## config.mk

```make
export PLATFORM = asap7
export DESIGN_NAME = hazard_scoreboard_flat
export DESIGN_NICKNAME = d
export VERILOG_FILES = /design/src/rtl/hazard_scoreboard_if.sv /design/src/rtl/hazard_scoreboard.sv /design/src/flat_wrapper.sv
export SDC_FILE = /design/constraint.sdc
export NUM_CORES = 1
export LEC_CHECK = 0
export ABC_AREA = 1
export BUFFER_PORTS_ARGS = -buffer_cell BUFx2_ASAP7_75t_R
export CORE_UTILIZATION = 30
export CORNER = BC
export DETAILED_ROUTE_END_ITERATION = 10
export GPL_ROUTABILITY_DRIVEN = 0
export PLACE_DENSITY = 0.5
export SYNTH_ARGS = -nofsm -noshare
export SYNTH_HDL_FRONTEND = slang
export SYNTH_SLANG_ARGS = --single-unit
```

## constraint.sdc

```tcl
# times in ps, capacitances in fF
create_clock -name clock -period 540 [get_ports clock]
set_clock_uncertainty 5 [all_clocks]
set_input_delay 108 -clock clock [delete_from_list [all_inputs] [get_ports clock]]
set_output_delay 108 -clock clock [all_outputs]
set_load 3 [all_outputs]
```

## src/rtl/hazard_scoreboard_if.sv

```systemverilog
// Interface bundling the decode-side hazard inputs and the pipeline
// stall/bubble controls exchanged between the control path and
// hazard_scoreboard. The master modport belongs to the control/decode side,
// and the slave modport belongs to the scoreboard itself.
interface hazard_scoreboard_if #(
    parameter int CNT_WIDTH = 16
);
    // Instruction currently in ID
    logic                 id_valid;
    logic [4:0]           id_rd;
    logic                 id_reg_we;
    logic                 id_load;
    logic                 id_zicsr;
    logic                 id_mdu;
    logic [1:0]           id_fwd_type;
    logic [4:0]           rs1_id;
    logic [4:0]           rs2_id;

    // Pipeline events
    logic                 flush_id;
    logic                 mem_busy;

    // Pipeline-register controls
    logic                 stall_if;
    logic                 stall_id;
    logic                 bubble_ex;
    logic                 stall_ex;
    logic                 stall_mem;
    logic [CNT_WIDTH-1:0] stall_cnt;

    modport master (
        output id_valid, id_rd, id_reg_we, id_load, id_zicsr, id_mdu,
               id_fwd_type, rs1_id, rs2_id, flush_id, mem_busy,
        input  stall_if, stall_id, bubble_ex, stall_ex, stall_mem, stall_cnt
    );

    modport slave (
        input  id_valid, id_rd, id_reg_we, id_load, id_zicsr, id_mdu,
               id_fwd_type, rs1_id, rs2_id, flush_id, mem_busy,
        output stall_if, stall_id, bubble_ex, stall_ex, stall_mem, stall_cnt
    );
endinterface

```

## src/rtl/hazard_scoreboard.sv

```systemverilog
// hazard_scoreboard: shadows the destinations of the instructions in
// EX/MEM/WB. It stalls Decode whenever a source operand cannot be forwarded
// in time: load-use, a branch resolved in ID, or a busy data memory.
// Optional feature: define MDU_STALL_EN to hold EX for MDU_LATENCY cycles
// behind a mul/div op. Without the macro, id_mdu is ignored and no counter
// is built.
module hazard_scoreboard #(
    parameter int CNT_WIDTH   = 16,
    parameter int MDU_LATENCY = 32
) (
    input  logic                clock,
    input  logic                reset,
    hazard_scoreboard_if.slave  bus
);

    typedef enum logic [1:0] {
        FWD_NONE    = 2'd0,
        FWD_TYPE1   = 2'd1,
        FWD_TYPE2   = 2'd2,
        FWD_TYPE1_3 = 2'd3
    } fwd_type_t;

    typedef struct packed {
        logic       valid;
        logic [4:0] rd;
        logic       reg_we;
        logic       load;
        logic       zicsr;
    } shadow_t;

    localparam shadow_t BUBBLE = '0;

    shadow_t ex_q;
    shadow_t mem_q;
    shadow_t wb_q;
    shadow_t id_entry;

    logic rs2_used;
    logic is_type2;
    logic m1_ex;
    logic m2_ex;
    logic m1_mem;
    logic m2_mem;
    logic load_use;
    logic br_hz;
    logic hz;
    logic ex_capture;
    logic mdu_busy;
    logic stall;

    logic [CNT_WIDTH-1:0] stall_cnt_q;

    // A producer only matters if it is valid, writes a register and is not x0
    function automatic logic match(input logic [4:0] rs, input shadow_t e);
        return e.valid & e.reg_we & (e.rd != 5'd0) & (rs == e.rd);
    endfunction

    assign id_entry = '{valid:  bus.id_valid,
                        rd:     bus.id_rd,
                        reg_we: bus.id_reg_we,
                        load:   bus.id_load,
                        zicsr:  bus.id_zicsr};

    // Hazard detection against the EX and MEM shadows
    always_comb begin
        rs2_used = 1'b0;
        is_type2 = 1'b0;
        m1_ex    = 1'b0;
        m2_ex    = 1'b0;
        m1_mem   = 1'b0;
        m2_mem   = 1'b0;
        load_use = 1'b0;
        br_hz    = 1'b0;
        hz       = 1'b0;

        rs2_used = (bus.id_fwd_type != FWD_NONE);
        is_type2 = (bus.id_fwd_type == FWD_TYPE2);

        m1_ex  = match(bus.rs1_id, ex_q);
        m2_ex  = rs2_used & match(bus.rs2_id, ex_q);
        m1_mem = match(bus.rs1_id, mem_q);
        m2_mem = rs2_used & match(bus.rs2_id, mem_q);

        load_use = (m1_ex | m2_ex) & ex_q.load;

        // A branch compares in ID, so only a CSR result on rs1 is early enough
        br_hz = is_type2 & ((m1_ex & ~ex_q.zicsr) | m2_ex |
                            ((m1_mem | m2_mem) & mem_q.load));

        hz = bus.id_valid & ~bus.flush_id & (load_use | br_hz);
    end

    assign ex_capture = ~(hz | bus.flush_id | ~bus.id_valid);
    assign stall      = hz | bus.mem_busy | mdu_busy;

    assign bus.stall_if  = stall;
    assign bus.stall_id  = stall;
    assign bus.bubble_ex = hz & ~bus.mem_busy & ~mdu_busy;
    assign bus.stall_ex  = bus.mem_busy | mdu_busy;
    assign bus.stall_mem = bus.mem_busy;
    assign bus.stall_cnt = stall_cnt_q;

    // Shadow pipeline advance: memory stall freezes all, MDU stall drains behind EX
    always_ff @(posedge clock) begin
        if (reset) begin
            ex_q  <= BUBBLE;
            mem_q <= BUBBLE;
            wb_q  <= BUBBLE;
        end else if (bus.mem_busy) begin
            ex_q  <= ex_q;
            mem_q <= mem_q;
            wb_q  <= wb_q;
        end else if (mdu_busy) begin
            ex_q  <= ex_q;
            mem_q <= BUBBLE;
            wb_q  <= mem_q;
        end else begin
            wb_q  <= mem_q;
            mem_q <= ex_q;
            ex_q  <= ex_capture ? id_entry : BUBBLE;
        end
    end

    // Saturating count of cycles in which Decode was held
    always_ff @(posedge clock) begin
        if (reset) begin
            stall_cnt_q <= '0;
        end else if (stall && (stall_cnt_q != '1)) begin
            stall_cnt_q <= stall_cnt_q + 1'b1;
        end
    end

`ifdef MDU_STALL_EN
    localparam int MDU_CW = (MDU_LATENCY > 2) ? $clog2(MDU_LATENCY) : 1;

    logic [MDU_CW-1:0] mdu_cnt;

    // Down-counter armed when a mul/div enters EX; frozen while memory is busy
    always_ff @(posedge clock) begin
        if (reset) begin
            mdu_cnt <= '0;
        end else if (!bus.mem_busy) begin
            if (mdu_cnt != '0) begin
                mdu_cnt <= mdu_cnt - 1'b1;
            end else if (ex_capture && bus.id_mdu) begin
                mdu_cnt <= MDU_CW'(MDU_LATENCY - 1);
            end
        end
    end

    assign mdu_busy = (mdu_cnt != '0);
`else
    logic mdu_unused;

    assign mdu_busy   = 1'b0;
    assign mdu_unused = bus.id_mdu ^ (MDU_LATENCY > 1);
`endif

    // WB is tracked only so the shadow mirrors the real pipeline depth
    logic wb_unused;
    assign wb_unused = ^wb_q;

endmodule

```

## src/flat_wrapper.sv

```systemverilog
// flat-port wrapper written by rule: the top's interface ports become plain ports
module hazard_scoreboard_flat 
#(
    parameter int CNT_WIDTH   = 16,
    parameter int MDU_LATENCY = 32
)
  (clock, reset, bus_id_valid, bus_id_rd, bus_id_reg_we, bus_id_load, bus_id_zicsr, bus_id_mdu, bus_id_fwd_type, bus_rs1_id, bus_rs2_id, bus_flush_id, bus_mem_busy, bus_stall_if, bus_stall_id, bus_bubble_ex, bus_stall_ex, bus_stall_mem, bus_stall_cnt);
  hazard_scoreboard_if #(.CNT_WIDTH(CNT_WIDTH)) bus_i ();
  input  logic clock;
  input  logic reset;
  input wire logic [$bits(bus_i.id_valid)-1:0] bus_id_valid;
  input wire logic [$bits(bus_i.id_rd)-1:0] bus_id_rd;
  input wire logic [$bits(bus_i.id_reg_we)-1:0] bus_id_reg_we;
  input wire logic [$bits(bus_i.id_load)-1:0] bus_id_load;
  input wire logic [$bits(bus_i.id_zicsr)-1:0] bus_id_zicsr;
  input wire logic [$bits(bus_i.id_mdu)-1:0] bus_id_mdu;
  input wire logic [$bits(bus_i.id_fwd_type)-1:0] bus_id_fwd_type;
  input wire logic [$bits(bus_i.rs1_id)-1:0] bus_rs1_id;
  input wire logic [$bits(bus_i.rs2_id)-1:0] bus_rs2_id;
  input wire logic [$bits(bus_i.flush_id)-1:0] bus_flush_id;
  input wire logic [$bits(bus_i.mem_busy)-1:0] bus_mem_busy;
  output wire logic [$bits(bus_i.stall_if)-1:0] bus_stall_if;
  output wire logic [$bits(bus_i.stall_id)-1:0] bus_stall_id;
  output wire logic [$bits(bus_i.bubble_ex)-1:0] bus_bubble_ex;
  output wire logic [$bits(bus_i.stall_ex)-1:0] bus_stall_ex;
  output wire logic [$bits(bus_i.stall_mem)-1:0] bus_stall_mem;
  output wire logic [$bits(bus_i.stall_cnt)-1:0] bus_stall_cnt;
  assign bus_i.id_valid = bus_id_valid;
  assign bus_i.id_rd = bus_id_rd;
  assign bus_i.id_reg_we = bus_id_reg_we;
  assign bus_i.id_load = bus_id_load;
  assign bus_i.id_zicsr = bus_id_zicsr;
  assign bus_i.id_mdu = bus_id_mdu;
  assign bus_i.id_fwd_type = bus_id_fwd_type;
  assign bus_i.rs1_id = bus_rs1_id;
  assign bus_i.rs2_id = bus_rs2_id;
  assign bus_i.flush_id = bus_flush_id;
  assign bus_i.mem_busy = bus_mem_busy;
  assign bus_stall_if = bus_i.stall_if;
  assign bus_stall_id = bus_i.stall_id;
  assign bus_bubble_ex = bus_i.bubble_ex;
  assign bus_stall_ex = bus_i.stall_ex;
  assign bus_stall_mem = bus_i.stall_mem;
  assign bus_stall_cnt = bus_i.stall_cnt;
  hazard_scoreboard #(.CNT_WIDTH(CNT_WIDTH), .MDU_LATENCY(MDU_LATENCY)) u_core (.clock(clock), .reset(reset), .bus(bus_i));
endmodule
```

## asap7_excerpts/config.mk

```make
# Some lines of asap7/config.mk
# The design's config.mk overrides what is set with ?=.
export DONT_USE_CELLS          = *x1p*_ASAP7* *xp*_ASAP7*
export DONT_USE_CELLS          += SDF* ICG*
export MIN_ROUTING_LAYER       ?= M2
export MIN_CLK_ROUTING_LAYER   ?= M4
export MAX_ROUTING_LAYER       ?= M7
```

## asap7_excerpts/tech.lef

```lef
# Some lines of asap7/lef/asap7_tech_1x_201209.lef
LAYER M2
  TYPE ROUTING ;
  DIRECTION HORIZONTAL ;
  WIDTH 0.018 ;
  PITCH 0.045 0.036 ;
END M2
LAYER M3
  TYPE ROUTING ;
  DIRECTION VERTICAL ;
  PITCH 0.036 ;
  WIDTH 0.018 ;
END M3
LAYER M4
  TYPE ROUTING ;
  DIRECTION HORIZONTAL ;
  PITCH 0.048 ;
  WIDTH 0.024 ;
END M4
LAYER M5
  TYPE ROUTING ;
  DIRECTION VERTICAL ;
  PITCH 0.048 ;
  WIDTH 0.024 ;
END M5
LAYER M6
  TYPE ROUTING ;
  DIRECTION HORIZONTAL ;
  PITCH 0.064 ;
  WIDTH 0.032 ;
END M6
LAYER M7
  TYPE ROUTING ;
  DIRECTION VERTICAL ;
  PITCH 0.064 ;
  WIDTH 0.032 ;
  TYPE ROUTING ;
  DIRECTION VERTICAL ;
END M7
# Some lines of asap7/lef/asap7sc7p5t_28_R_1x_220121a.lef
SITE asap7sc7p5t
  CLASS CORE ;
  SIZE 0.054 BY 0.270 ;
END asap7sc7p5t
```

## asap7_excerpts/setRC.tcl

```tcl
# Some lines of asap7/setRC.tcl
# kohm/um and fF/um, for estimates until the routed wires are extracted.
set_layer_rc -layer M2 -resistance 4.62311E-02 -capacitance 1.84542E-01
set_layer_rc -layer M3 -resistance 3.63251E-02 -capacitance 1.53955E-01
set_layer_rc -layer M4 -resistance 2.03083E-02 -capacitance 1.89434E-01
set_layer_rc -layer M5 -resistance 1.93005E-02 -capacitance 1.71593E-01
set_layer_rc -layer M6 -resistance 1.18619E-02 -capacitance 1.76146E-01
set_layer_rc -layer M7 -resistance 1.25311E-02 -capacitance 1.47030E-01
set_wire_rc -signal -resistance 3.23151E-02 -capacitance 1.73323E-01
set_wire_rc -clock -resistance 5.13971E-02 -capacitance 1.44549E-01
```

## asap7_excerpts/cells.lib

```liberty
/* Excerpt of the cell library that the flow read, with its values unchanged. It holds, for a
   selection of cell families, the type with the most instances after synthesis (run 1). It also
   covers part of the worst setup path after layout (run 1). Some of that path's arcs have their
   delay table, in full. Further tables are examples, with their first few index points only. Units
   and nominal conditions, the same in each file, are given once. Everything else is left out. */
/* asap7/lib/NLDM/asap7sc7p5t_INVBUF_RVT_FF_nldm_220122.lib.gz */
library (asap7sc7p5t_INVBUF_RVT_FF_nldm_211120) {
  delay_model : table_lookup;
  capacitive_load_unit (1,ff);
  leakage_power_unit : "1pW";
  time_unit : "1ps";
  voltage_unit : "1V";
  input_threshold_pct_fall : 50;
  input_threshold_pct_rise : 50;
  nom_temperature : 0;
  nom_voltage : 0.77;
  output_threshold_pct_fall : 50;
  output_threshold_pct_rise : 50;
  slew_lower_threshold_pct_fall : 10;
  slew_lower_threshold_pct_rise : 10;
  slew_upper_threshold_pct_fall : 90;
  slew_upper_threshold_pct_rise : 90;
  operating_conditions (PVT_0P77V_0C) {
    process : 1;
    temperature : 0;
    voltage : 0.77;
  }
  lu_table_template (delay_template_7x7_x1) {
    variable_1 : input_net_transition;
    variable_2 : total_output_net_capacitance;
  }
  cell (BUFx2_ASAP7_75t_R) {
    area : 0.0729;
    pin (Y) {
      direction : output;
      function : "A";
      timing () {
        related_pin : "A";
        timing_sense : positive_unate;
        timing_type : combinational;
        cell_fall (delay_template_7x7_x1) {
          index_1 ("5, 10, 20, 40, 80, 160, 320");
          index_2 ("1.44, 2.88, 5.76, 11.52, 23.04, 46.08, 92.16");
          values ( \
            "13.3951, 15.6055, 19.421, 26.363, 39.8217, 66.6058, 120.096", \
            "15.033, 17.2451, 21.0313, 27.9712, 41.4448, 68.2199, 121.71", \
            "18.1586, 20.3794, 24.1683, 31.066, 44.5322, 71.325, 124.821", \
            "22.9131, 25.2633, 29.1814, 36.1697, 49.6531, 76.4239, 129.922", \
            "29.5341, 32.0679, 36.0939, 43.2757, 56.7233, 83.4518, 136.725", \
            "38.7051, 41.5085, 45.8997, 53.2235, 66.7106, 93.3994, 146.873", \
            "51.8613, 55.0698, 59.9474, 67.7138, 81.4166, 108.192, 161.789" \
          );
        }
      }
    }
    pin (A) {
      direction : input;
      capacitance : 0.577042;
    }
  }
  cell (INVx1_ASAP7_75t_R) {
    area : 0.04374;
    leakage_power () {
      value : 32.6162;
    }
    pin (Y) {
      direction : output;
      function : "!A";
    }
    pin (A) {
      direction : input;
      capacitance : 0.683716;
    }
  }
  cell (INVx2_ASAP7_75t_R) {
    area : 0.05832;
    pin (Y) {
      direction : output;
      function : "!A";
      timing () {
        related_pin : "A";
        timing_sense : negative_unate;
        timing_type : combinational;
        cell_fall (delay_template_7x7_x1) {
          index_1 ("5, 10, 20, 40, 80, 160, 320");
          index_2 ("1.44, 2.88, 5.76, 11.52, 23.04, 46.08, 92.16");
          values ( \
            "4.47426, 6.20442, 9.5891, 16.3103, 29.6125, 56.3383, 109.688", \
            "5.5889, 7.70026, 11.1566, 17.8942, 31.1912, 57.9566, 111.218", \
            "7.02784, 9.84565, 14.151, 21.0103, 34.3626, 60.9401, 114.352", \
            "8.81972, 12.6278, 18.3764, 26.9845, 40.8532, 67.3162, 120.692", \
            "10.8972, 15.9492, 23.5895, 35.3561, 52.8341, 80.2448, 133.61", \
            "13.0908, 19.7824, 30.0078, 45.5245, 69.041, 104.484, 160.105", \
            "14.6247, 23.7224, 37.5652, 58.4144, 90.0868, 136.842, 207.862" \
          );
        }
      }
    }
    pin (A) {
      direction : input;
      capacitance : 1.32045;
    }
  }
}
/* asap7/lib/NLDM/asap7sc7p5t_SIMPLE_RVT_FF_nldm_211120.lib.gz */
library (asap7sc7p5t_SIMPLE_RVT_FF_nldm_250407) {
  lu_table_template (delay_template_7x7) {
    variable_1 : input_net_transition;
    variable_2 : total_output_net_capacitance;
  }
  cell (NAND2x1_ASAP7_75t_R) {
    area : 0.08748;
    cell_leakage_power : 73.0228;
    leakage_power () {
      value : 73.0228;
    }
    pin (Y) {
      direction : output;
      function : "(!A) + (!B)";
    }
    pin (A) {
      direction : input;
      capacitance : 1.07898;
    }
    pin (B) {
      direction : input;
      capacitance : 1.08055;
    }
  }
  cell (NOR2x1_ASAP7_75t_R) {
    area : 0.08748;
    cell_leakage_power : 45.8729;
    leakage_power () {
      value : 45.8729;
    }
    pin (Y) {
      direction : output;
      function : "(!A * !B)";
      timing () {
        related_pin : "B";
        timing_sense : negative_unate;
        timing_type : combinational;
        cell_fall (delay_template_7x7) {
          index_1 ("5, 10, 20, 40, 80, 160, 320");
          index_2 ("0.72, 1.44, 2.88, 5.76, 11.52, 23.04, 46.08");
          values ( \
            "5.76459, 7.58798, 11.061, 17.8188, 31.1867, 57.8425, 111.108", \
            "7.09374, 9.07232, 12.5792, 19.3799, 32.7821, 59.4597, 112.744", \
            "8.81029, 11.4265, 15.6103, 22.5113, 35.9617, 62.696, 115.993", \
            "11.1162, 14.5169, 20.0074, 28.5541, 42.3803, 69.1332, 122.453", \
            "14.1667, 18.6409, 25.8586, 37.1815, 54.4579, 82.1005, 135.469", \
            "18.2503, 24.149, 33.5791, 48.4299, 71.3225, 106.142, 161.47", \
            "23.5388, 31.4111, 43.8414, 63.4648, 93.5587, 139.744, 209.659" \
          );
        }
      }
    }
    pin (A) {
      direction : input;
      capacitance : 1.08944;
    }
    pin (B) {
      direction : input;
      capacitance : 1.10419;
    }
  }
  cell (XOR2x2_ASAP7_75t_R) {
    area : 0.16038;
    cell_leakage_power : 157.72;
    leakage_power () {
      value : 157.72;
    }
    pin (Y) {
      direction : output;
      function : "(A * !B) + (!A * B)";
    }
    pin (A) {
      direction : input;
      capacitance : 0.995826;
    }
    pin (B) {
      direction : input;
      capacitance : 1.08174;
    }
  }
}
/* asap7/lib/NLDM/asap7sc7p5t_SEQ_RVT_FF_nldm_220123.lib */
library (asap7sc7p5t_SEQ_RVT_FF_nldm_220123) {
  power_lut_template (passive_power_template_7x1) {
    variable_1 : input_transition_time;
  }
  cell (DFFHQNx1_ASAP7_75t_R) {
    area : 0.2916;
    leakage_power () {
      value : 150.698;
    }
    pin (QN) {
      direction : output;
      function : "IQN";
    }
    pin (CLK) {
      direction : input;
      capacitance : 0.52201;
      internal_power () {
        when : "(!D * !QN)";
        fall_power (passive_power_template_7x1) {
          index_1 ("5, 10");
          values ( \
            "0.729938, 0.724046" \
          );
        }
      }
    }
    pin (D) {
      direction : input;
      capacitance : 0.62135;
    }
    ff (IQN,IQNN) {
      clocked_on : "CLK";
      next_state : "!D";
    }
  }
}
```

Cells and area after synthesis (run 1), for the excerpt's cell types:

Cells by type
* INVx1: number 38, area 1.662 µm²
* NOR2x1: number 36, area 3.149 µm²
* DFFHQNx1: number 33, area 9.623 µm²
* XOR2x2: number 26, area 4.170 µm²
* NAND2x1: number 25, area 2.187 µm²
* BUFx2: number 7, area 0.510 µm²
* INVx2: number 4, area 0.233 µm²
* other types (20): number 122, area 15.090 µm²
* all cells: number 291, area 36.625 µm²

Slew, load and delay along the final worst setup path (run 1):

Extracted parasitics: loads include the wires, and delays are computed at the effective capacitance, not at the whole load.

* path kind: input to output
* arrival at the input port: 108.0 ps

Arc by arc
* BUFx2: pins A->Y, edges fall->fall, wire delay to the input 0.0 ps, input transition 0.1 ps, fanout 1, load capacitance 0.82 fF, arc delay 10.8 ps, arrival at the output 118.8 ps
* INVx1: pins A->Y, edges fall->rise, wire delay to the input 0.1 ps, input transition 5.4 ps, fanout 3, load capacitance 3.55 fF, arc delay 12.7 ps, arrival at the output 131.6 ps
* NAND2x1: pins B->Y, edges rise->fall, wire delay to the input 0.2 ps, input transition 23.6 ps, fanout 2, load capacitance 3.07 fF, arc delay 14.7 ps, arrival at the output 146.5 ps
* NAND3x1: pins C->Y, edges fall->rise, wire delay to the input 0.4 ps, input transition 20.2 ps, fanout 2, load capacitance 2.86 fF, arc delay 21.9 ps, arrival at the output 168.8 ps
* NOR2x1: pins B->Y, edges rise->fall, wire delay to the input 0.4 ps, input transition 28.0 ps, fanout 1, load capacitance 1.11 fF, arc delay 11.3 ps, arrival at the output 180.5 ps
* NAND2x1: pins B->Y, edges fall->rise, wire delay to the input 0.1 ps, input transition 15.4 ps, fanout 2, load capacitance 2.43 fF, arc delay 14.3 ps, arrival at the output 194.9 ps
* AO21x2: pins A1->Y, edges rise->rise, wire delay to the input 0.2 ps, input transition 20.1 ps, fanout 2, load capacitance 2.81 fF, arc delay 20.0 ps, arrival at the output 215.1 ps
* INVx2: pins A->Y, edges rise->fall, wire delay to the input 0.2 ps, input transition 12.9 ps, fanout 3, load capacitance 3.21 fF, arc delay 8.6 ps, arrival at the output 224.0 ps
* OAI21x1: pins A1->Y, edges fall->rise, wire delay to the input 0.2 ps, input transition 11.1 ps, fanout 3, load capacitance 3.06 fF, arc delay 15.4 ps, arrival at the output 239.6 ps
* NAND2x1: pins B->Y, edges rise->fall, wire delay to the input 0.2 ps, input transition 24.9 ps, fanout 2, load capacitance 1.91 fF, arc delay 11.8 ps, arrival at the output 251.7 ps
* BUFx2: pins A->Y, edges fall->fall, wire delay to the input 0.1 ps, input transition 17.4 ps, fanout 1, load capacitance 3.72 fF, arc delay 20.3 ps, arrival at the output 272.1 ps

* arrival time: 272.8 ps
* required time: 427.0 ps
* setup slack: 154.2 ps

==> results of run 1 <==
[logic make-up after synthesis]
family          Yosys count  share of synthesized area, %
xor+xnor                 34                          14.9
compound gates           64                          19.3
buf+inv                  58                          9.99
flops                    33                          26.3
simple gates            102                          29.6
[how the worst max path moves through the flow]
stage / start / endpoint / slack (ps)
global route: bus_id_fwd_type[1] / bus_stall_if / 145
floorplan: bus_id_fwd_type[1] / bus_stall_if / 172
global placement: bus_id_fwd_type[1] / bus_stall_if / 154
CTS: bus_id_fwd_type[1] / bus_stall_if / 153
detailed placement: bus_id_fwd_type[1] / bus_stall_if / 154
finish: bus_id_fwd_type[1] / bus_stall_if / 154
[cell type report]
cell class              instances  area (sq um)  share of cell area [%]
well taps                      80          2.33                    5.62
repair buffers                 47          3.60                    8.68
inverters                      42          1.90                    4.57
multi-input cells             200          23.3                    56.3
clock buffers                   7         0.700                    1.69
flip-flops and latches         33          9.62                    23.2
[flip-flops by register name (all words and copies together), names as in the netlist]
register              count
u_core.bus.stall_cnt     16
u_core.mem_q              8
u_core.ex_q               9
[cell usage in the layout (no fill, tap or decap)]
cell	instances
AND2x2	3
AND2x4	1
AND3x1	11
AO21x1	11
AO21x2	1
AOI21x1	22
AOI22x1	2
BUFx12	1
BUFx2	46
BUFx3	1
BUFx4	5
BUFx4f	1
DFFHQNx1	33
INVx1	38
INVx2	4
NAND2x1	25
NAND2x2	2
NAND3x1	8
NAND3x2	1
NOR2x1	36
NOR2x2	7
NOR3x1	4
NOR3x2	1
OA21x2	11
OAI21x1	16
OAI22x1	1
OR4x1	3
XNOR2x2	8
XOR2x2	26
[power by group through the flow]
| stage | logic, W | clock network, W | registers [W] |
|---|---|---|---|
| after floorplan | 0.0000444 | 0 | 0.000103 |
| after global placement | 0.0000515 | 0 | 0.000104 |
| after detailed placement | 0.0000522 | 0 | 0.000104 |
| after CTS | 0.0000524 | 0.0000615 | 0.000101 |
| after global routing | 0.0000544 | 0.0000648 | 0.000101 |
| final | 0.0000517 | 0.0000604 | 0.000101 |
[worst reg2reg max path: cells and delay by family, from the launching register on]
| kind | cells | stage delay (ps) |
|---|---|---|
| compound gates | 2 | 40 |
| simple gates | 8 | 130 |
| buf+inv | 1 | 32 |
| flops | 1 | 53 |
[metrics by stage]
stage	std cells	area [sq um]	setup slack, ps
2_1_floorplan	291	36.6	172
3_3_place_gp	401	40.6	154
3_5_place_dp	402	40.8	154
4_1_cts	409	41.5	153
5_1_grt	409	41.5	145
6_report	409	41.5	154
[per-layer routing]
metal	track usage [%]	part of all wire (%)	vias up
M7	0	0	-
M3	9.96	45	84
M1	-	-	985
M6	0	0	0
M2	12.4	44	1201
M4	2.00	7.7	25
M5	1.55	3.7	0
==> results.ini, run 1 <==
[worst_setup_path]
path_depth = 11
cp_max_fo = 3
path_cells = BUFx2 -> INVx1 -> NAND2x1 -> NAND3x1 -> NOR2x1 -> NAND2x1 -> AO21x2 -> INVx2 -> OAI21x1 -> NAND2x1 -> BUFx2
r2r-start = u_core.bus.stall_cnt[0]$_SDFFE_PP0P_
required_ps = 427
crit_family = simple AND/OR/NAND/NOR gates
endpoint_kind = primary output
path_class = in2out
critical_path_buf_inv_count = 4
r2r_slack_ps = 270
r2r_cells = 11
critical-path-slowest-cell = NAND3x1
arrival_ps = 273
r2r-end = u_core.bus.stall_cnt[9]$_SDFFE_PP0P_
start_kind = input port
crit_top_cell = NAND2x1
cp_slowest_stage_delay_ps = 22

[run_status]
outcome = finished, final reports clean

[cts]
clk_latency_ps = 41
numCtsBuffers = 5
clockBufferDepth = 2
clock-sinks = 33
tritoncts = done
postCtsHoldBufs = 0
htreeDepth = 2
cts_root_buf = BUFx4
cts_resized = 0
clk_pin_slew_ps = 15
cts_setup_buffers = 0

[detailed_routing]
route.layer.m2.wl_um = 298
drc = 0
m3_length_um = 307
firstDrtPassIters = 5
m4WireLength_um = 53
wl_per_cell_um = 1.67
ant_nets = 0
routed_wl_um = 684
via_count = 2295
avgViaCountPerCell = 5.61
drt-initial-drc-count = 17

[synth]
syn_area_sq_um = 36.6
syn_area_per_cell_sq_um = 0.126
synth-seq-cells = 33
ys_warn_count = 1
synth_most_common_cell = INVx1
netlist_instances = 291
async_flop_share_pct = 0
synth-main-ff-cell = DFFHQNx1
ys_top_cells_by_area = DFFHQNx1 (26%), XOR2x2 (11%), NOR2x1 (8.6%)
synth_cell_types = 27
synth-seq-area-share_pct = 26.3
synth_nets = 317
synth_top_area_cell = DFFHQNx1
synthDominantCellAreaShare_pct = 26.3
synth_commonest_cells = INVx1 (38), NOR2x1 (36), DFFHQNx1 (33)

[floorplanning]
rows = 40
core_sq_um = 119
start_util_pct = 30.8
die_w_um = 13.0
io_pins = 47
fp.dieH_um = 13.0
die-area_sq_um = 170

[global_route]
grt_usage_pct = 5.29
grt_overflow = 0
grt_pass1_wl_um = 1130
grt_max_degree = 22
grt_pass1_vias = 2334

[sta]
grt_setup_unrepaired = no
fmax_mhz = 2590
whs_ps = 32.1
slew_violations = 0
tightest_slew_ps = 137
fin_crit_ps = 386
timing.final.crit_share_pct = 71.4
hold_viol_final = 0
max_slew_margin_pct = 57.2
finalSetupTns_ps = 0
setup_viol = 0

[cells_and_area]
syn2layout_area_growth_pct = 13.3
n_antenna_cell = 0
layout-drive-gt1-share_pct = 36.2
post-route-util_pct = 34.9
final_nets = 355
num-fill-cells = 601

[pwr]
pwr-share-comb_pct = 24.3
leakage_nw = 25.0
pwr-share-clk_pct = 28.3
powerDensity_mw_per_mm2 = 5130
total_power_w = 0.000213
p_switching_w = 0.0000636
switching_share_pct = 29.8
p_seq_share_pct = 47.4
vdd_drop_max_v = 0.00130
p_int_w = 0.000149

[job]
maxCapViolCount = 0

[worst_hold_path]
hold_path_class = reg2reg
min_from = u_core.mem_q[8]$_SDFFE_PP0N_
holdPathStages = 1
whs_endpoint = u_core.mem_q[8]$_SDFFE_PP0N_

[place]
hpwl_um = 541
io_buffer_count = 45

(Power assumes the default switching activity.)
==> run 2: changes to the inputs <==
Settings changed: ABC_AREA 1 to 0, PLACE_DENSITY 0.5 to 0.51.
Clock period 540 ps to 390 ps, I/O delays scaled along.
==> results.ini, run 2 <==
[sta]
fin_crit_ps = 358
tightest_slew_ps = 142  ; +4.88 ps
grt_setup_unrepaired = no
fmax_mhz = 2790
slew_violations = 0  ; unchanged
timing.final.crit_share_pct = 91.9
setup_viol = 0  ; unchanged
max_slew_margin_pct = 55.7  ; -1.5 points
finalSetupTns_ps = 0  ; unchanged
hold_viol_final = 0  ; unchanged

[synth]
synthAdderAreaFrac_pct = 0  ; unchanged
syn_area_sq_um = 27.1  ; -26%
synth_comb_area_leader = simple AND/OR/NAND/NOR gates
synth_top_area_cell = DFFHQNx1
syn_area_per_cell_sq_um = 0.127  ; +0.58%
ys_top_cells_by_area = DFFHQNx1 (36%), XNOR2x2 (10%), NAND2x1 (5.8%)
async_flop_share_pct = 0  ; unchanged
synth-seq-cells = 33  ; unchanged
synthXorXnorAreaFrac_pct = 10.1  ; -4.8 points
synth_cell_types = 30  ; +11%
synth-seq-area-share_pct = 35.5  ; +9.2 points
synth-main-ff-cell = DFFHQNx1
synthSimpleGateAreaFrac_pct = 26.6  ; -2.9 points
synth-compound-area-share_pct = 18.8  ; -0.43 points
synth_most_common_cell = DFFHQNx1
ys_warn_count = 1  ; unchanged
netlist_instances = 214  ; -26%
synth_nets = 240  ; -24%
synth_commonest_cells = DFFHQNx1 (33), INVx1 (32), NAND2x1 (18)
synthDominantCellAreaShare_pct = 35.5  ; +9.2 points

[global_route]
grt_usage_pct = 5.05  ; -0.24 points
grt_pass1_vias = 1892  ; -19%
grt_overflow = 0  ; unchanged
grt_pass1_wl_um = 862  ; -24%
grt_max_degree = 31  ; +41%

[worst_setup_path]
endpoint_kind = primary output
cp_slowest_stage_delay_ps = 53  ; +31 ps
required_ps = 307  ; -120 ps
cp_max_fo = 6  ; +3
path_class = reg2out
critical_path_buf_inv_count = 2  ; -2
crit_family = simple AND/OR/NAND/NOR gates
path_cells = XNOR2x2 -> OR5x1 -> OR4x1 -> AO221x1 -> AO21x1 -> AND2x2 -> INVx1 -> BUFx2
start_kind = flop
arrival_ps = 275  ; +3 ps
critical-path-slowest-cell = DFFHQNx1

[floorplanning]
die-area_sq_um = 132  ; -22%
io_pins = 47  ; unchanged
start_util_pct = 31.2  ; +0.44 points
die_w_um = 11.5  ; -12%
core_sq_um = 86.8  ; -27%
fp.dieH_um = 11.5  ; -12%
rows = 34  ; -15%

[place]
io_buffer_count = 45  ; unchanged
hpwl_um = 403  ; -25%
place_area_sq_um = 31.4  ; -23%

[cells_and_area]
layout-drive-gt1-share_pct = 43.0  ; +6.8 points
postLayoutCellArea_sq_um = 32.4  ; -22%
final_nets = 281  ; -21%
syn2layout_area_growth_pct = 19.6
final_common_cell = BUFx2
n_antenna_cell = 0  ; unchanged
num-fill-cells = 459  ; -24%
largest_reg_flops = 16  ; unchanged
final_cell_mix = BUFx2 (50), DFFHQNx1 (33), INVx1 (32)

[cts]
tritoncts = done
cts_setup_buffers = 0  ; unchanged
clock-sinks = 33  ; unchanged
numCtsBuffers = 5  ; unchanged
clockBufferDepth = 2  ; unchanged
postCtsHoldBufs = 0  ; unchanged
htreeDepth = 2  ; unchanged
cts_resized = 0  ; unchanged
clk_pin_slew_ps = 28  ; +13 ps
clk_latency_ps = 40  ; about the same
cts_root_buf = BUFx2

[detailed_routing]
routed_wl_um = 534  ; -22%
via_count = 1938  ; -16%
ant_nets = 0  ; unchanged
drc = 0  ; unchanged
wl_per_cell_um = 1.65  ; -1.4%
avgViaCountPerCell = 5.98  ; +6.6%
drt-initial-drc-count = 55  ; +38
firstDrtPassIters = 3  ; -2

[run_status]
outcome = finished, final reports clean

[pwr]
total_power_w = 0.000282  ; +32%
vdd_drop_max_v = 0.00157  ; +21%
leakage_nw = 20.7  ; -17%
powerDensity_mw_per_mm2 = 8690  ; +69%

[worst_hold_path]
hold_path_class = in2reg

[job]
maxCapViolCount = 0  ; unchanged

## run 2: cell count changes in the layout (fill, tap and decap cells not counted), sizes merged, moves of 12 or more
cell | previous run | this run
AND2 | 4 | 16
AOI21 | 22 | 1
NOR2 | 43 | 8
OA211 | 0 | 12
OAI21 | 16 | 0
XOR2 | 26 | 0
## run 2: final cells by class
class                           count  area (sq um)  share of cell area [%]
Multi-Input combinational cell    137          15.0                    46.4
Sequential cell                    33          9.62                    29.7
Timing Repair Buffer               46          3.37                    10.4
Tap cell                           68          1.98                    6.12
Inverter                           32          1.40                    4.32
Clock buffer                        6         0.802                    2.48
Clock inverter                      2         0.175                   0.540
## run 2: through the flow
| stage | hold slack (ps) | setup slack, ps | util (%) | std cells |
|---|---|---|---|---|
| CTS | 43.4 | 30.3 | 37.3 | 324 |
| detailed placement | 48.0 | 36.9 | 36.2 | 316 |
| floorplan | 46.0 | 52.7 | - | 214 |
| finish | 44.6 | 31.6 | 37.3 | 324 |
| global route | 43.6 | 22.5 | 37.3 | 324 |
| global placement | 48.4 | 37.4 | 36.2 | 316 |
## run 2: final timing paths
path                                                 to  slack (ps)                                 start  depth (start not counted)
hold reg to reg    u_core.bus.stall_cnt[2]$_SDFFE_PP0P_          49  u_core.bus.stall_cnt[2]$_SDFFE_PP0P_                          2
setup reg to reg  u_core.bus.stall_cnt[12]$_SDFFE_PP0P_          92  u_core.bus.stall_cnt[0]$_SDFFE_PP0P_                          9
hold / removal     u_core.bus.stall_cnt[4]$_SDFFE_PP0P_          45                                 reset                          2
setup / recovery                           bus_stall_if          32           u_core.ex_q[6]$_SDFFE_PP0N_                          8
## run 2: where the power goes
part	internal [W]	switching, W
clock network	0.0000551	0.0000519
registers	0.000131	0.00000428
logic	0.0000224	0.0000172
total	0.000208	0.0000734
## run 2: metal layers
metal,wire length [um],part of all wire [%],vias up,GRT usage (%)
M7,0,0,-,0
M6,0,0,0,0
M5,35,6.6,0,2.53
M4,32,6.0,36,1.79
M3,234,44,83,9.26
M2,232,43,1012,11.3
M1,-,-,807,-
## run 2: worst register-to-register path, stage by stage (launching register included)
cell and delay [ps]:
DFFHQNx1 50, OR4x2 39, OR5x1 42, OR3x2 30
OR3x1 28, NOR2x2 13, AOI21x1 8, BUFx3 28
NAND2x1 26, OA211x2 23
## run 2: cells by family after synthesis
kind of cell,Yosys count
simple gates,75
compound gates,45
flops,33
xor+xnor,17
buf+inv,44
==> run 3: changes to the inputs <==
Settings changed: PLACE_DENSITY 0.51 to not set.
==> results.ini, run 3 (synthesis results as in run 2) <==
[job]
maxCapViolCount = 0  ; unchanged

[detailed_routing]
firstDrtPassIters = 3  ; unchanged
m4WireLength_um = 30  ; -6.3%
ant_nets = 0  ; unchanged
avgViaCountPerCell = 6.01  ; +0.41%
routed_wl_um = 525  ; -1.7%
via_count = 1946  ; +0.41%
drt-initial-drc-count = 41  ; -25%
drc = 0  ; unchanged
route.layer.m2.wl_um = 221  ; -4.7%
wl_per_cell_um = 1.62  ; -1.7%
m3_length_um = 235  ; +0.43%

[floorplanning]
rows = 34  ; unchanged
start_util_pct = 31.2  ; unchanged
core_sq_um = 86.8  ; unchanged
die-area_sq_um = 132  ; unchanged
fp.dieH_um = 11.5  ; unchanged
die_w_um = 11.5  ; unchanged
io_pins = 47  ; unchanged

[worst_setup_path]
path_cells = XNOR2x2 -> OR5x1 -> OR4x1 -> AO221x1 -> AO21x1 -> AND2x2 -> INVx1 -> BUFx2
path_class = reg2out
endpoint_kind = primary output
critical-path-slowest-cell = DFFHQNx1
cp_max_fo = 6  ; unchanged
arrival_ps = 272  ; -4 ps
start_kind = flop
required_ps = 307  ; about the same
cp_slowest_stage_delay_ps = 52  ; -2 ps

[cells_and_area]
largest_reg_flops = 16  ; unchanged
final_nets = 281  ; unchanged
syn2layout_area_growth_pct = 19.3
post-route-util_pct = 37.3  ; -0.084 points
final_common_cell = BUFx2
layout-drive-gt1-share_pct = 43.0  ; unchanged
num-fill-cells = 446  ; -2.8%
n_antenna_cell = 0  ; unchanged
final_cell_mix = BUFx2 (51), DFFHQNx1 (33), INVx1 (32)

[pwr]
powerDensity_mw_per_mm2 = 8500  ; -2.2%
vdd_drop_max_v = 0.00181  ; +15%
leakage_nw = 20.6  ; -0.42%

[cts]
tritoncts = done
htreeDepth = 2  ; unchanged
postCtsHoldBufs = 0  ; unchanged
numCtsBuffers = 5  ; unchanged
cts_setup_buffers = 0  ; unchanged
cts_root_buf = BUFx2
clk_pin_slew_ps = 25  ; -4 ps
clk_latency_ps = 38  ; -2 ps
cts_resized = 0  ; unchanged
clockBufferDepth = 2  ; unchanged
clock-sinks = 33  ; unchanged

[sta]
hold_viol_final = 0  ; unchanged
slew_violations = 0  ; unchanged
timing.final.crit_share_pct = 91.0  ; -0.95 points
grt_setup_unrepaired = no
tightest_slew_ps = 139  ; -2.80 ps
fmax_mhz = 2820  ; +1.0%
max_slew_margin_pct = 56.6  ; +0.88 points
fin_crit_ps = 355  ; -3.70 ps
finalSetupTns_ps = 0  ; unchanged
setup_viol = 0  ; unchanged

[global_route]
grt_pass1_vias = 1908  ; +0.85%
grt_max_degree = 31  ; unchanged
grt_overflow = 0  ; unchanged
grt_usage_pct = 5.00  ; -0.053 points
grt_pass1_wl_um = 864  ; +0.23%

[worst_hold_path]
hold_path_class = in2reg

[place]
hpwl_um = 398  ; -1.4%
io_buffer_count = 45  ; unchanged

[run_status]
outcome = finished, final reports clean

## run 3: cell count changes in the layout (fill, tap and decap cells not counted)
cell and change:
BUFx12 +2, BUFx2 +1, BUFx24 -1, INVx3 -1, INVx5 -1
## run 3: path summary, 6_finish.rpt
| path | from | end | slack [ps] | cells past startpoint |
|---|---|---|---|---|
| setup / recovery | u_core.ex_q[6]$_SDFFE_PP0N_ | bus_stall_id | 35 | 8 |
| hold / removal | reset | u_core.bus.stall_cnt[4]$_SDFFE_PP0P_ | 47 | 2 |
| setup reg to reg | u_core.bus.stall_cnt[0]$_SDFFE_PP0P_ | u_core.bus.stall_cnt[12]$_SDFFE_PP0P_ | 91 | 9 |
| hold reg to reg | u_core.bus.stall_cnt[2]$_SDFFE_PP0P_ | u_core.bus.stall_cnt[2]$_SDFFE_PP0P_ | 49 | 2 |
## run 3: layer usage
| layer | GRT usage (%) | vias up | share of wire, % |
|---|---|---|---|
| M7 | 0 | - | 0 |
| M1 | - | 807 | - |
| M5 | 3.06 | 2 | 7.0 |
| M6 | 0 | 0 | 0 |
| M3 | 9.39 | 79 | 45 |
| M2 | 10.6 | 1024 | 42 |
| M4 | 1.58 | 34 | 5.7 |
## run 3: metrics by stage
step                hold slack (ps)  instance area, sq um  total power, W  setup slack (ps)  cells
floorplan                      46.0                  27.1        0.000171              52.7    214
global placement               47.9                  31.4        0.000180              38.9    316
detailed placement             48.2                  31.4        0.000180              38.1    316
CTS                            45.4                  32.3        0.000277              32.9    324
global route                   45.6                  32.3        0.000282              24.7    324
finish                         46.6                  32.3        0.000275              35.3    324
## run 3: cell type report
cell class	count	area (sq um)	area share (%)
clock buffer	8	0.904	2.80
inverter	32	1.40	4.33
multi-input combinational	137	15.0	46.5
sequential	33	9.62	29.8
tap	68	1.98	6.13
timing repair buffer	46	3.37	10.4
## run 3: critical path, delay by kind of cell, from the launching register on
family	cells	cell delay [ps]
xor+xnor	1	29
flops	1	52
simple gates	3	80
compound gates	2	44
buf+inv	2	27
## run 3: where the power goes
group	internal, W	switching [W]	total [W]
sequential	0.000131	0.00000419	0.000135
combinational	0.0000224	0.0000173	0.0000397
clock	0.0000550	0.0000452	0.000100
